File: src/rtl/edge_sum_pkg.sv
// rtl/edge_sum_pkg.sv - mode encodings and width helpers for the TDC edge encoder
package edge_sum_pkg;

    localparam logic [1:0] MODE_RISE = 2'b00;
    localparam logic [1:0] MODE_FALL = 2'b01;
    localparam logic [1:0] MODE_BOTH = 2'b10;
    localparam logic [1:0] MODE_OFF  = 2'b11;

    function automatic int clog2(input int v);
        int r;
        r = 0;
        for (int i = 0; i < 31; i++) begin
            if ((1 << i) < v) r = i + 1;
        end
        return r;
    endfunction

    function automatic int cnt_width(input int w);
        return clog2(w + 1);
    endfunction

    // Wide enough for every edge set, including the cascade offset of each position.
    function automatic int sum_width(input int w, input int index);
        return clog2(w * (w + 1) / 2 + w * index * w + 1);
    endfunction

    function automatic int nodes_at(input int n, input int lvl);
        return (n + (1 << lvl) - 1) >> lvl;
    endfunction

endpackage

File: src/rtl/edge_sum_param_slice.sv
// rtl/edge_sum_param_slice.sv - one tap slice: registered local edge count and offset position sum
module edge_slice
    import edge_sum_pkg::*;
#(
    parameter int SUB_W     = 6,
    parameter int SLICE_IDX = 0,
    parameter int CNT_W     = 6,
    parameter int SW        = 11
) (
    input  logic             i_clk,
    input  logic             i_rst,
    input  logic [SUB_W-1:0] i_din,
    input  logic             i_prev,
    input  logic [1:0]       i_mode,
    output logic [CNT_W-1:0] o_cnt,
    output logic [SW-1:0]    o_sum
);

    localparam int OFS = SLICE_IDX * SUB_W;

    logic [SUB_W:0]   ext;
    logic             edge_hit;
    logic [CNT_W-1:0] cnt_d, cnt_q;
    logic [SW-1:0]    sum_d, sum_q;

    assign ext = {i_din, i_prev};

    always_comb begin
        cnt_d    = '0;
        sum_d    = '0;
        edge_hit = 1'b0;
        for (int k = 0; k < SUB_W; k++) begin
            case (i_mode)
                MODE_RISE: edge_hit = ext[k+1] & ~ext[k];
                MODE_FALL: edge_hit = ~ext[k+1] & ext[k];
                MODE_BOTH: edge_hit = ext[k+1] ^ ext[k];
                default:   edge_hit = 1'b0;
            endcase
            if (edge_hit) begin
                cnt_d = cnt_d + CNT_W'(1);
                sum_d = sum_d + SW'(k + 1);
            end
        end
        sum_d = sum_d + SW'(cnt_d) * SW'(OFS);
    end

    always_ff @(posedge i_clk or posedge i_rst) begin
        if (i_rst) begin
            cnt_q <= '0;
            sum_q <= '0;
        end else begin
            cnt_q <= cnt_d;
            sum_q <= sum_d;
        end
    end

    assign o_cnt = cnt_q;
    assign o_sum = sum_q;

endmodule

File: src/rtl/edge_sum_param.sv
// rtl/edge_sum_param.sv - pipelined thermometer-edge count and position-sum encoder
module edge_sum_param
    import edge_sum_pkg::*;
#(
    parameter int N_SUB = 8,
    parameter int SUB_W = 6,
    parameter int INDEX = 0,
    parameter int SUM_W = 16,
    localparam int W     = N_SUB * SUB_W,
    localparam int CNT_W = cnt_width(W),
    localparam int LAT   = clog2(N_SUB) + 2
) (
    input  logic             i_clk,
    input  logic             i_rst,
    input  logic [W-1:0]     i_din,
    input  logic             i_cin,
    input  logic             i_valid,
    input  logic [1:0]       i_mode,
    output logic [SUM_W-1:0] o_sum_position,
    output logic [CNT_W-1:0] o_num_edge,
    output logic             o_overflow,
    output logic             o_valid
);

    localparam int L       = clog2(N_SUB);
    localparam int TL      = (L < 1) ? 1 : L;
    localparam int TW      = sum_width(W, 0);
    localparam int SW_FULL = sum_width(W, INDEX);
    localparam int FW      = (SW_FULL > SUM_W) ? SW_FULL : SUM_W + 1;
    localparam int OFS     = INDEX * W;

    logic rst_meta_q, rst_q;

    // Reset asserts at once but releases on a clock edge so no flop sees a runt deassert.
    always_ff @(posedge i_clk or posedge i_rst) begin
        if (i_rst) begin
            rst_meta_q <= 1'b1;
            rst_q      <= 1'b1;
        end else begin
            rst_meta_q <= 1'b0;
            rst_q      <= rst_meta_q;
        end
    end

    logic [W:0]       ext;
    logic [CNT_W-1:0] s_cnt [N_SUB];
    logic [TW-1:0]    s_sum [N_SUB];

    assign ext = {i_din, i_cin};

    for (genvar j = 0; j < N_SUB; j++) begin : g_slice
        edge_slice #(
            .SUB_W     (SUB_W),
            .SLICE_IDX (j),
            .CNT_W     (CNT_W),
            .SW        (TW)
        ) u_slice (
            .i_clk  (i_clk),
            .i_rst  (rst_q),
            .i_din  (i_din[j*SUB_W +: SUB_W]),
            .i_prev (ext[j*SUB_W]),
            .i_mode (i_mode),
            .o_cnt  (s_cnt[j]),
            .o_sum  (s_sum[j])
        );
    end

    logic [CNT_W-1:0] t_cnt_q [1:TL][N_SUB];
    logic [TW-1:0]    t_sum_q [1:TL][N_SUB];
    logic [CNT_W-1:0] lvl_cnt [0:L][N_SUB];
    logic [TW-1:0]    lvl_sum [0:L][N_SUB];

    // Row 0 is the slice outputs, row l the registered tree level l.
    always_comb begin
        lvl_cnt[0] = s_cnt;
        lvl_sum[0] = s_sum;
        for (int l = 1; l <= L; l++) begin
            lvl_cnt[l] = t_cnt_q[l];
            lvl_sum[l] = t_sum_q[l];
        end
    end

    always_ff @(posedge i_clk or posedge rst_q) begin
        if (rst_q) begin
            for (int l = 1; l <= TL; l++) begin
                for (int i = 0; i < N_SUB; i++) begin
                    t_cnt_q[l][i] <= '0;
                    t_sum_q[l][i] <= '0;
                end
            end
        end else begin
            for (int l = 1; l <= L; l++) begin
                for (int i = 0; i < N_SUB; i++) begin
                    if (2*i + 1 < nodes_at(N_SUB, l - 1)) begin
                        t_cnt_q[l][i] <= lvl_cnt[l-1][(2*i) % N_SUB] + lvl_cnt[l-1][(2*i+1) % N_SUB];
                        t_sum_q[l][i] <= lvl_sum[l-1][(2*i) % N_SUB] + lvl_sum[l-1][(2*i+1) % N_SUB];
                    end else if (2*i < nodes_at(N_SUB, l - 1)) begin
                        t_cnt_q[l][i] <= lvl_cnt[l-1][(2*i) % N_SUB];
                        t_sum_q[l][i] <= lvl_sum[l-1][(2*i) % N_SUB];
                    end else begin
                        t_cnt_q[l][i] <= '0;
                        t_sum_q[l][i] <= '0;
                    end
                end
            end
        end
    end

    logic [L:0] vld_q;

    always_ff @(posedge i_clk or posedge rst_q) begin
        if (rst_q) begin
            vld_q <= '0;
        end else begin
            vld_q[0] <= i_valid;
            for (int i = 1; i <= L; i++) vld_q[i] <= vld_q[i-1];
        end
    end

    logic [CNT_W-1:0] tree_cnt;
    logic [FW-1:0]    full_sum;
    logic [SUM_W-1:0] sum_q;
    logic [CNT_W-1:0] cnt_q;
    logic             ovf_q, valid_q;

    assign tree_cnt = lvl_cnt[L][0];
    assign full_sum = FW'(lvl_sum[L][0]) + FW'(tree_cnt) * FW'(OFS);

    always_ff @(posedge i_clk or posedge rst_q) begin
        if (rst_q) begin
            sum_q   <= '0;
            cnt_q   <= '0;
            ovf_q   <= 1'b0;
            valid_q <= 1'b0;
        end else begin
            valid_q <= vld_q[L];
            if (vld_q[L]) begin
                cnt_q <= tree_cnt;
                if (|full_sum[FW-1:SUM_W]) begin
                    sum_q <= '1;
                    ovf_q <= 1'b1;
                end else begin
                    sum_q <= full_sum[SUM_W-1:0];
                    ovf_q <= 1'b0;
                end
            end
        end
    end

    assign o_sum_position = sum_q;
    assign o_num_edge     = cnt_q;
    assign o_overflow     = ovf_q;
    assign o_valid        = valid_q;

endmodule
File: config.mk
export PLATFORM = ihp-sg13g2
export DESIGN_NAME = edge_sum_param
export DESIGN_NICKNAME = d
export VERILOG_FILES = /design/src/rtl/edge_sum_pkg.sv /design/src/rtl/edge_sum_param_slice.sv /design/src/rtl/edge_sum_param.sv
export SDC_FILE = /design/constraint.sdc
export NUM_CORES = 1
export LEC_CHECK = 0
export ABC_AREA = 1
export ABC_CLOCK_PERIOD_IN_PS = 3100
export BUFFER_PORTS_ARGS = -buffer_cell sg13g2_buf_4
export CORE_ASPECT_RATIO = 1.4
export CORE_UTILIZATION = 35
export CTS_CLUSTER_DIAMETER = 150
export DETAILED_ROUTE_END_ITERATION = 8
export RECOVER_POWER = 25
export SYNTH_ARGS = -nofsm -noshare
export SYNTH_HDL_FRONTEND = slang
export SYNTH_HIERARCHICAL = 1
export SYNTH_SLANG_ARGS = --single-unit
File: constraint.sdc
create_clock -name i_clk -period 3.1 [get_ports i_clk]
set_input_delay 0.31 -clock i_clk [delete_from_list [all_inputs] [get_ports i_clk]]
set_output_delay 0.31 -clock i_clk [all_outputs]
set_load 0.02 [all_outputs]
Yosys cells after proc, flatten, opt, wreduce, memory -nomap -nowiden --
Cells that the tools add are included.
Storage, ports and cells: bits of input ports 54, output and inout bits 24, bits in registers 279
Cells by class: bitwise operators 193, muxes and demuxes 144, reduce and logical (&&, ||, !) cells 1, add/sub/neg operators 101, multipliers 7, eq/ne operators 2
Operator list (count):
- 11-bit two-way mux | 40
- 11-bit by 3-bit adder with 11-bit output (second input constant) | 24
- 6-bit two-way mux | 40
- 6-bit by 1-bit adder with 6-bit output (second input constant) | 32
- 1-bit one-hot mux with 3 select lines | 48
- 11-bit adder | 12
- 1-bit bitwise AND | 96
- 11-bit by 2-bit adder with 11-bit output (second input constant) | 8
- 1-bit inverter | 49
- 1-bit XOR | 48
- 6-bit adder | 7
- 1-bit by 2-bit adder with 3-bit output (second input constant) | 8
- 6-bit by 2-bit multiplier with 8-bit output (second input constant) | 3
- 6-bit by 4-bit multiplier with 10-bit output (second input constant) | 2
- 1-bit by 1-bit adder with 2-bit output (second input constant) | 8
- 1-bit two-way mux | 16
- 11-bit by 10-bit adder with 11-bit output | 1
- 11-bit by 9-bit adder with 11-bit output | 1
- 6-bit by 5-bit multiplier with 10-bit output (second input constant) | 1
- 6-bit by 4-bit multiplier with 9-bit output (second input constant) | 1
- 2-bit by 1-bit == test with 1-bit output (second input constant) | 1
- 2-bit == test (second input constant) | 1
- 2-bit logical NOT | 1

Logic depth before layout (Yosys ltp) --
Gate-level depths: netlist (run 1).
depth in word-level cells 16, mapped depth 23, gate-level depth less buffers 23

Modules after synthesis --
Netlist (run 1), hierarchy kept.
Modules (own cells, without submodules):
- edge_sum_param | area each 13252.4 sq um, times used 1, cells each 751
- edge_slice (g_slice[3].u_slice) | area each 1727.3 sq um, times used 1, cells each 150
- edge_slice (g_slice[5].u_slice) | area each 1723.7 sq um, times used 1, cells each 152
- edge_slice (g_slice[1].u_slice) | area each 1721.9 sq um, times used 1, cells each 158
- edge_slice (g_slice[7].u_slice) | area each 1660.2 sq um, times used 1, cells each 136
- edge_slice (g_slice[2].u_slice) | area each 1647.5 sq um, times used 1, cells each 143
- edge_slice (g_slice[4].u_slice) | area each 1642.0 sq um, times used 1, cells each 138
- edge_slice (g_slice[6].u_slice) | area each 1402.5 sq um, times used 1, cells each 113
- edge_slice (g_slice[0].u_slice) | area each 1202.9 sq um, times used 1, cells each 101

Worst setup path after synthesis (run 1) --
Ideal clock, no wire load.
path kind in2reg, start point input i_mode[0], end point register g_slice[1].u_slice.sum_q[4], arrival time 1.772 ns, data required time 2.979 ns, setup slack 1.207 ns, cell stages on the path 19, path through xor2_1 nand2_1 nand2_2 nand2_2 nand3_1 nand2_2 nand2_2 nand2_2 nand2_2 nand3_1 nand2_2 nor2_1 nor2_1 nand2_2 nand2_2 nand2_2 nor2b_1 nor3_1 nor2_1
Between the ends: cells in the longest elaborated chain, start to end 15, elaborated cells between the ends (all ways) 33
RTL lines:
- start: declaration | line edge_sum_param.sv:18 | input logic [1:0] i_mode,
- 2-bit == test (tied with other cells) | line edge_sum_param_slice.sv:33 | case (i_mode)
- 1-bit one-hot mux with 3 select lines | line edge_sum_param_slice.sv:33
- 1-bit two-way mux | line edge_sum_param_slice.sv:39 | if (edge_hit) begin
- 1-bit by 1-bit adder with 2-bit output | line edge_sum_param_slice.sv:40 | cnt_d = cnt_d + CNT_W'(1);
- 6-bit two-way mux | line edge_sum_param_slice.sv:39
- 6-bit by 1-bit adder with 6-bit output | line edge_sum_param_slice.sv:40
- 6-bit two-way mux | line edge_sum_param_slice.sv:39
- 6-bit by 1-bit adder with 6-bit output | line edge_sum_param_slice.sv:40
- 6-bit two-way mux | line edge_sum_param_slice.sv:39
- 6-bit by 1-bit adder with 6-bit output | line edge_sum_param_slice.sv:40
- 6-bit two-way mux | line edge_sum_param_slice.sv:39
- 6-bit by 1-bit adder with 6-bit output | line edge_sum_param_slice.sv:40
- 6-bit two-way mux | line edge_sum_param_slice.sv:39
- 6-bit by 2-bit multiplier with 8-bit output | line edge_sum_param_slice.sv:44 | sum_d = sum_d + SW'(cnt_d) * SW'(OFS);
- 11-bit by 9-bit adder with 11-bit output * | line edge_sum_param_slice.sv:44
- net g_slice[1].u_slice.sum_d[4] | line edge_sum_param_slice.sv:24 | logic [SW-1:0] sum_d, sum_q;
- end signal: assignment | line edge_sum_param_slice.sv:53 | sum_q <= sum_d;
- end: declaration | line edge_sum_param_slice.sv:24
The timed path passes the listed nets; every way through them passes the cells marked *. A chain may end at the register's enable or synchronous reset.

Worst setup path after layout (run 1) --
start point input i_mode[0], end point register g_slice[6].u_slice.sum_q[3]
Between the ends: cells in the longest elaborated chain, start to end 15, elaborated cells between the ends (all ways) 33
RTL lines (line):
- 2-bit == test (tied with other cells) | edge_sum_param_slice.sv:33
- 1-bit one-hot mux with 3 select lines | edge_sum_param_slice.sv:33
- 1-bit two-way mux | edge_sum_param_slice.sv:39
- 1-bit by 1-bit adder with 2-bit output | edge_sum_param_slice.sv:40
- 6-bit two-way mux | edge_sum_param_slice.sv:39
- 6-bit by 1-bit adder with 6-bit output | edge_sum_param_slice.sv:40
- 6-bit two-way mux | edge_sum_param_slice.sv:39
- 6-bit by 1-bit adder with 6-bit output | edge_sum_param_slice.sv:40
- 6-bit two-way mux | edge_sum_param_slice.sv:39
- 6-bit by 1-bit adder with 6-bit output | edge_sum_param_slice.sv:40
- 6-bit two-way mux | edge_sum_param_slice.sv:39
- 6-bit by 1-bit adder with 6-bit output | edge_sum_param_slice.sv:40
- 6-bit two-way mux | edge_sum_param_slice.sv:39
- 6-bit by 4-bit multiplier with 9-bit output | edge_sum_param_slice.sv:44
- 11-bit adder * | edge_sum_param_slice.sv:44
- net g_slice[6].u_slice.sum_d[3] | edge_sum_param_slice.sv:24
- end signal: assignment | edge_sum_param_slice.sv:53
- end: declaration | edge_sum_param_slice.sv:24
Marked as above.

==> flow_metrics.tcl, run 1 <==
set metrics [dict create \
    status "complete, no violations" \
    drt-total-wl_mm 36.0 \
    fin_crit_ns 2.16 \
    drv_fanout 0 \
    routed_via_density 5.40 \
    finalPower_mw 11.5 \
    fmax_mhz 462 \
    hold_start "rst_meta_q" \
    crit_type "input pin to flop" \
    coreArea_um2 73000 \
    power.leakage_nw 2930 \
    drt-metal2-wl_mm 22.2 \
    grt_pass1_wl_mm 59.9 \
    fin_nets 2028 \
    yosysSeqAreaShare 0.422 \
    crit_required_ns 3.23 \
    final_util 0.392 \
    dp.cells 1939 \
    route.vias.total 10651 \
    min_path_type "flop to flop" \
    p_per_area_nw_per_um2 403 \
    postCtsSetupRepairBufs 0 \
    antenna-diode-count 0 \
    cts_made_buffers 33 \
    syn_area_um2 26000 \
    fin_setup_tns_ns 0 \
    rsz0062_at_grt "no" \
    place.gp.congestion 0.471 \
    finClkSkew_ns 0.00472 \
    cap_violations 0 \
    synth.distinct_cells 31 \
    die_x_um 265 \
    critPathTopFamily "simple AND/OR/NAND/NOR gates" \
    relSlewSlack 0.828 \
    wl_metal3_mm 13.2 \
    ff2ff_setup_slack_ns 1.53 \
    ff2ff_path_depth 5 \
    setup-violations-final 0 \
    cts_buffer_depth 3 \
    synthCells 1842 \
    cts_tree "built" \
    fin_area_um2 28600 \
    antenna_found_initial 0 \
    cp_cell_sequence "buf_4, buf_1, buf_1, xor2_1, a21o_2, nand2_1, xnor2_1, inv_1, nand2_1, nand3_1, nand2_2, nand2_1, nand3_1, nand2_1, nand2_1, nand2_1, nand2_1, nand2_1" \
    wl_per_cell_um 18.3 \
    ir_drop_mv 14.3 \
    worst_slack_ns 0.936 \
    crit_cells 18 \
    clk_latency_ns 0.25 \
    worst_ep_arrival_time_ns 2.29 \
    synthFlopType "dfrbpq_1" \
    clock-root-buffer "buf_16" \
    placed_area_um2 27200 \
    wl_metal4_um 624 \
    cts_hold_buf 0 \
    post_cts_resize_count 0 \
    h-tree-depth 2 \
    hpwl_mm 30.3 \
    worst_slew_pin_slew_ns 0.431 \
    min_to "rst_q" \
    cp_num_buf_inv 4 \
    area_delta_synth_final_pct 10.3 \
    drc 0 \
    critPathLaunchType "input pin" \
    r2r_end "lvl_sum[249]" \
    whs_ns 0.191 \
    min_path_cells 0 \
    clk_pin_slew_ns 0.02 \
    dr.first_iter.drc_count 466 \
    drt-pass1-iter-count 5 \
    drive_above_1_share 0.134 \
    num_io_pins 78 \
    grt_pass1_vias 10669 \
    hold_violations 0 \
    n_tap_cell 0 \
    cp_common_cell "nand2_1" \
    critPathMaxFanout 8 \
    rr_startpoint "rst_q" \
    final_cells 1972 \
    ys_warn_count 11 \
    critPathSlowestCell "xor2_1" \
    timing.final.crit_share 0.698 \
    place_ws_ns 0.660 \
    dieHeight_um 357 \
    synth_seq_cells 224 \
    drtAntennaViolNets 0 \
    die-area_um2 94800 \
    rows 84 \
    timing.final.max_slew_violations 0 \
    numPortBuffers 71 \
    end_kind "flop" \
    grt_usage 0.0498 \
    max_stage_delay_ns 0.31 \
    overflow 0 \
    syn_area_per_cell_um2 14.1 \
    grt_start_max_net_pins 9 \
    cp-startpoint "i_mode[0]" \
    cts.sinks 224 \
    start_util 0.356 \
]
==> layout make-up <==
cell class / instances / area, um^2
repair buffers: 110 / 1310
tie cells: 60 / 435
inverters: 192 / 1070
clock buffers: 33 / 1500
flip-flops and latches: 224 / 11000
fillers: 4573 / 44400
multi-input cells: 1353 / 13400
==> registers in the layout, summed over array words and instances, names as in the netlist, 4 cells and up <==
name	count
g_slice.u_slice/o_cnt	22
lvl_cnt	36
o_sum_position	11
o_num_edge	6
g_slice.u_slice/o_sum	59
lvl_sum	77
vld_q	4
tree_cnt	6
==> power by group <==
group	internal, mW	switching, mW	total, mW
Combinational	1.53	1.72	3.26
Sequential	5.56	0.415	5.98
Clock	1.55	0.765	2.31
==> metal layers <==
metal / vias to the layer above / track usage / share of wire
Metal1: 6083 / - / -
Metal4: 0 / 0.000535 / 0.017
Metal3: 121 / 0.0694 / 0.37
Metal5: - / 0 / 0
Metal2: 4447 / 0.136 / 0.62
==> how the worst max path moves through the flow <==
stage	slack [ns]	endpoint
floorplan	0.98	g_slice[7].u_slice/o_cnt[0]
global placement	0.73	g_slice[3].u_slice/o_sum[4]
detailed placement	0.66	g_slice[3].u_slice/o_sum[4]
CTS	0.94	g_slice[3].u_slice/o_sum[4]
global route	0.71	g_slice[7].u_slice/o_sum[7]
finish	0.94	g_slice[6].u_slice/o_sum[3]
==> cells in the final DEF (no fill, tap or decap), types with 39 or more instances in the layout <==
cell / count
nand2_1: 442
dfrbpq_1: 224
inv_1: 183
xnor2_1: 137
xor2_1: 134
nand3_1: 126
nand2_2: 119
nor2_1: 101
buf_4: 68
a21oi_1: 67
tielo: 59
nor3_1: 42
buf_1: 39
==> cell families after synthesis <==
family | count (synthesis) | share of synthesized area
AOI/OAI and AO/OA | 136 | 0.0530
xor gates and xnor gates | 271 | 0.151
buffers and inverters | 255 | 0.0586
DFF | 224 | 0.422
muxes | 17 | 0.0119
other | 10 | 0.00279
and+or+nand+nor | 929 | 0.300
==> synth_stat cells, types with 37 or more instances <==
cell type	count	area, um^2
dfrbpq_1	224	11000
xnor2_1	137	1990
nand2_1	430	3120
nand2_2	131	1430
nor2_1	101	733
nand3_1	126	1140
a21oi_1	67	608
o21ai_1	37	336
nor3_1	42	381
xor2_1	134	1950
buf_1	63	457
inv_1	183	996
Power figures use the tool's default switching activity.
==> run 2, diff against run 1 <==
--- a/config.mk
+++ b/config.mk
@@ -6,7 +6,7 @@
 export NUM_CORES = 1
 export LEC_CHECK = 0
 export ABC_AREA = 1
-export ABC_CLOCK_PERIOD_IN_PS = 3100
+export ABC_CLOCK_PERIOD_IN_PS = 2100
 export BUFFER_PORTS_ARGS = -buffer_cell sg13g2_buf_4
 export CORE_ASPECT_RATIO = 1.4
 export CORE_UTILIZATION = 35
==> constraint.sdc (replaced) <==
create_clock -name i_clk -period 2.1 [get_ports i_clk]
set_input_delay 0.21 -clock i_clk [delete_from_list [all_inputs] [get_ports i_clk]]
set_output_delay 0.21 -clock i_clk [all_outputs]
set_load 0.02 [all_outputs]
==> flow_metrics.tcl, run 2 (synthesized netlist as in run 1, its figures left out) <==
set metrics [dict create \
    comb_power_share 0.281 \
    p_per_area_nw_per_um2 589 \
    final_common_cell "nand2_1" \
    fillCellCount 4611 \
    route.vias.total 10864 \
    cts_tree "built" \
    die-area_um2 94800 \
    swShare 0.254 \
    layout_common_cells "437 x nand2_1, 224 x dfrbpq_1, 182 x inv_1" \
    fmax_mhz 502 \
    rows 84 \
    critPathMaxFanout 7 \
    end_kind "flop" \
    drtAntennaViolNets 0 \
    relSlewSlack 0.866 \
    start_util 0.356 \
    worst_slew_pin_slew_ns 0.336 \
    num_io_pins 78 \
    area_delta_synth_final_pct 11.2 \
    clk_pin_slew_ns 0.02 \
    critPathLaunchType "input pin" \
    min_path_type "input pin to flop" \
    fin_crit_ns 1.99 \
    drc 0 \
    setup-violations-final 0 \
    hpwl_mm 30.2 \
    dp.cells 1971 \
    crit_required_ns 2.23 \
    cts_hold_buf 0 \
    grt_pass1_vias 10926 \
    pwr-share-clk 0.202 \
    finClkSkew_ns 0.00392 \
    hold_violations 0 \
    drv_fanout 0 \
    clk_latency_ns 0.25 \
    drt-pass1-iter-count 4 \
    timing.final.max_slew_violations 0 \
    worst_ep_arrival_time_ns 2.12 \
    cts_made_buffers 33 \
    antenna-diode-count 0 \
    final_cells 2013 \
    switching_power_mw 4.32 \
    drt-total-wl_mm 36.2 \
    routed_via_density 5.40 \
    final_util 0.396 \
    crit_type "input pin to flop" \
    numPortBuffers 71 \
    grt_pass1_wl_mm 60.5 \
    wl_per_cell_um 18.0 \
    cts.sinks 224 \
    fin_nets 2069 \
    dieHeight_um 357 \
    dr.first_iter.drc_count 368 \
    status "complete, no violations" \
    clock-root-buffer "buf_16" \
    power.leakage_nw 2910 \
    cap_violations 0 \
    antenna_found_initial 0 \
    p_int_mw 12.7 \
    ir_drop_mv 17.9 \
    drive_above_1_share 0.131 \
    h-tree-depth 2 \
    coreArea_um2 73000 \
    overflow 0 \
    cts_buffer_depth 3 \
    largest_register_ffs 77 \
    grt_start_max_net_pins 9 \
    timing.final.crit_share 0.949 \
    seqPwrFrac 0.518 \
    place.gp.congestion 0.475 \
    grt_usage 0.0504 \
    die_x_um 265 \
    n_tap_cell 0 \
    ff2ff_setup_slack_ns 0.69 \
]
[run 2: per-stage QoR]
| stage | area, um^2 | power (mW) | worst slack [ns] | hold slack [ns] | setup TNS (ns) |
|---|---|---|---|---|---|
| after floorplan | 26300 | 12.6 | -0.0163 | 0.184 | -0.196 |
| after global placement | 27500 | 13.7 | -0.0868 | 0.187 | -0.227 |
| after detailed placement | 27500 | 13.8 | -0.143 | 0.188 | -0.773 |
| after CTS | 29000 | 17.3 | 0.151 | 0.0223 | 0 |
| after global routing | 28900 | 18.0 | -0.0154 | 0.155 | -0.0367 |
| final | 28900 | 17.0 | 0.108 | 0.191 | 0 |
[run 2: what timing repair did]
| item | CTS | global route |
|---|---|---|
| setup endpoints to repair | 0 | 4 |
| resized for setup | 0 | 8 |
| setup buffers | 0 | 9 |
[run 2: routing by layer]
metal / part of all wire / wire length (um) / track usage
Metal5: 0 / 0 / 0
Metal4: 0.012 / 434 / 0
Metal3: 0.37 / 13400 / 0.0706
Metal2: 0.62 / 22300 / 0.137
[run 2: final cells by class]
class,count,area (um^2),area share
tie cells,60,435,0.0151
flip-flops and latches,224,11000,0.380
multi-input cells,1353,13400,0.464
clock buffers,33,1500,0.0518
repair buffers,151,1530,0.0530
inverters,192,1070,0.0369
[run 2: final timing paths]
path                            depth (start not counted)                           to         start
max in group asynchronous                               3                 lvl_sum[257]         rst_q
worst min register to register                          0                        rst_q    rst_meta_q
min in group asynchronous                               2                   rst_meta_q         i_rst
worst max register to register                         15                  lvl_sum[87]  lvl_sum[165]
worst max-delay path                                   18  g_slice[7].u_slice/o_sum[4]     i_mode[0]
worst min-delay path                                    1                     vld_q[0]       i_valid
[run 2: power by group through the flow]
stage | clock, mW | combinational [mW] | sequential, mW
final | 3.44 | 4.78 | 8.81
after global routing | 3.64 | 5.43 | 8.94
after CTS | 3.49 | 4.93 | 8.86
after detailed placement | 0 | 4.91 | 8.90
after global placement | 0 | 4.79 | 8.89
after floorplan | 0 | 3.81 | 8.79
[run 2: worst max-delay path, stage by stage]
cell,delay (ns)
buf_4,0.11
xor2_1,0.23
buf_4,0.18
buf_1,0.09
a21oi_2,0.10
xnor2_1,0.12
buf_1,0.13
nand2_1,0.07
nand2_1,0.05
nand3_1,0.10
nand2_1,0.07
nand2_1,0.06
nand2_1,0.06
xor2_1,0.17
nor2_2,0.07
o21ai_1,0.12
buf_1,0.10
xor2_1,0.09
==> run 3, diff against run 2 <==
--- a/config.mk
+++ b/config.mk
@@ -5,7 +5,6 @@
 export SDC_FILE = /design/constraint.sdc
 export NUM_CORES = 1
 export LEC_CHECK = 0
-export ABC_AREA = 1
 export ABC_CLOCK_PERIOD_IN_PS = 2100
 export BUFFER_PORTS_ARGS = -buffer_cell sg13g2_buf_4
 export CORE_ASPECT_RATIO = 1.4
==> flow_metrics.tcl, run 3 <==
set metrics [dict create \
    cts.sinks 224 \
    r2r_end "lvl_sum[87]" \
    critPathTopFamily "simple AND/OR/NAND/NOR gates" \
    timing.final.crit_share 0.908 \
    p_per_area_nw_per_um2 478 \
    dr.first_iter.drc_count 1254 \
    ys_warn_count 11 \
    fin_crit_ns 1.91 \
    drc 0 \
    status "complete, no violations" \
    antenna_found_initial 0 \
    yosys-top-cells-area "dfrbpq_1 32%, xnor2_1 10%, o21ai_1 5.0%, xor2_1 4.2%, nor2_1 3.9%" \
    fillCellCount 6273 \
    num_io_pins 78 \
    cts_tree "built" \
    rr_startpoint "lvl_sum[165]" \
    cp_num_buf_inv 5 \
    setup-violations-final 0 \
    ff2ff_setup_slack_ns 0.30 \
    final_util 0.383 \
    clock-root-buffer "buf_16" \
    overflow 0 \
    drtAntennaViolNets 0 \
    cts_made_buffers 33 \
    relSlewSlack 0.856 \
    grt_usage 0.0635 \
    route.vias.total 17521 \
    fin_area_um2 37700 \
    hold_start "i_valid" \
    numPortBuffers 71 \
    ff2ff_path_depth 9 \
    grt_pass1_vias 16875 \
    min_to "vld_q[0]" \
    drv_fanout 0 \
    grt_start_max_net_pins 9 \
    critPathSlowestCell "a221oi_1" \
    synthCells 2457 \
    cts_buffer_depth 3 \
    worst_slew_pin_slew_ns 0.360 \
    start_util 0.353 \
    final_common_cell "buf_1" \
    rows 98 \
    max_stage_delay_ns 0.25 \
    fmax_mhz 525 \
    hold_violations 0 \
    min_path_type "input pin to flop" \
    synth.top_cell.area_share 0.316 \
    synthFlopType "dfrbpq_1" \
    cp_cell_sequence "buf_4, buf_8, buf_2, buf_2, nor2b_1, nand3b_1, nor2b_1, xnor2_1, buf_1, and2_1, a221oi_1, a21oi_1, nor2_2, xnor2_1" \
    largest_register_ffs 77 \
    cap_violations 0 \
    end_kind "flop" \
    critPathLaunchType "input pin" \
    fin_nets 2784 \
    critPathMaxFanout 8 \
    n_tap_cell 0 \
    ir_drop_mv 29.6 \
    yosysSeqAreaShare 0.316 \
    grt_pass1_wl_mm 99.7 \
    finalPower_mw 18.0 \
    hpwl_mm 50.2 \
    drt-total-wl_mm 61.1 \
    rsz0062_at_grt "no" \
    die-area_um2 123000 \
    dp.cells 2691 \
    syn_area_per_cell_um2 14.1 \
    dieHeight_um 408 \
    crit_type "input pin to flop" \
    ys_top_cells_by_count "240 x xnor2_1, 224 x dfrbpq_1, 193 x o21ai_1, 185 x nor2_1, 161 x nand2_1" \
    synth_seq_cells 224 \
    antenna-diode-count 0 \
    clk_pin_slew_ns 0.03 \
    wl_metal4_mm 3.17 \
    worst_ep_arrival_time_ns 2.03 \
    power.leakage_nw 3990 \
    placed_area_um2 36300 \
    drt-pass1-iter-count 5 \
    synth.most_common_cell "xnor2_1" \
    synth_largest_area_cell "dfrbpq_1" \
    timing.final.max_slew_violations 0 \
    crit_required_ns 2.23 \
    clk_latency_ns 0.25 \
    h-tree-depth 2 \
    syn_area_um2 34700 \
    min_path_cells 1 \
    drive_above_1_share 0.0715 \
    area_delta_synth_final_pct 8.53 \
    place.gp.congestion 0.500 \
    final_cells 2728 \
    synth.distinct_cells 44 \
    die_x_um 301 \
    finClkSkew_ns 0.00761 \
    drt-metal2-wl_mm 34.5 \
    routed_via_density 6.42 \
    layout_common_cells "273 x buf_1, 240 x xnor2_1, 224 x dfrbpq_1" \
    wl_per_cell_um 22.4 \
    fin_setup_tns_ns 0 \
    coreArea_um2 98500 \
    wl_metal3_mm 23.5 \
]
==> run 3: cell types whose count changed after synthesis, moves of 54 or more <==
cell / delta
nand2b_1: +71
a21oi_1: +57
a221oi_1: +67
a22oi_1: +77
a21o_1: +63
and2_1: +68
nand2_2: -125
nor2b_1: +63
inv_1: -88
nor2_1: +84
xnor2_1: +103
nand3_1: -54
nand2_1: -269
o21ai_1: +156
==> run 3: stage by stage <==
stage | hold WS, ns | worst slack [ns]
after global routing | 0.162 | 0.0541
after floorplan | 0.184 | -0.0163
after global placement | 0.188 | -0.0119
after CTS | 0.0142 | 0.119
final | 0.194 | 0.194
after detailed placement | 0.184 | -0.173
==> run 3: worst max-delay path by stage <==
stage | startpoint | slack (ns) | endpoint | depth (start not counted)
CTS | i_mode[0] | 0.12 | g_slice[6].u_slice/o_sum[5] | 15
global route | i_mode[0] | 0.05 | g_slice[5].u_slice/o_sum[3] | 14
detailed placement | i_mode[0] | -0.17 | g_slice[6].u_slice/o_sum[6] | 14
floorplan | rst_q | -0.02 | g_slice[7].u_slice/o_cnt[0] | 2
finish | i_mode[0] | 0.19 | g_slice[5].u_slice/o_sum[3] | 14
global placement | i_mode[0] | -0.01 | g_slice[2].u_slice/o_sum[5] | 13
==> run 3: timing repair <==
action / in CTS / in global routing
endpoints found under the setup margin: 0 / 12
hold buffers: 0 / 0
gates resized for setup: 0 / 8
setup buffers: 0 / 4
==> run 3: routing by layer <==
metal	track usage	part of all wire
Metal2	0.173	0.56
Metal4	0.00177	0.052
Metal3	0.0873	0.38
Metal5	0	0.000016
==> run 3: kinds of logic (layout without fill, tap and decap cells) <==
group                     after synthesis  in the layout  share of synthesized area
DFF                                   224            224                      0.316
other                                  10             60                    0.00209
muxes                                  37             37                     0.0193
AOI/OAI and AO/OA                     549            549                      0.167
and+or+nand+nor                      1016           1016                      0.272
buffers and inverters                 280            501                     0.0802
xor gates and xnor gates              341            341                      0.143
==> run 3: final cells by class <==
type	instances	area [um^2]	share of cell area
inverters	98	539	0.0143
clock buffers	33	1500	0.0397
flip-flops and latches	224	11000	0.291
tie cells	60	435	0.0116
multi-input cells	1943	20900	0.555
repair buffers	370	3340	0.0885
==> run 3: power breakdown <==
group	switching, mW	total (mW)	internal (mW)
sequential	0.844	8.97	8.13
combinational	2.87	5.59	2.72
clock	1.16	3.44	2.28
total	4.87	18.0	13.1
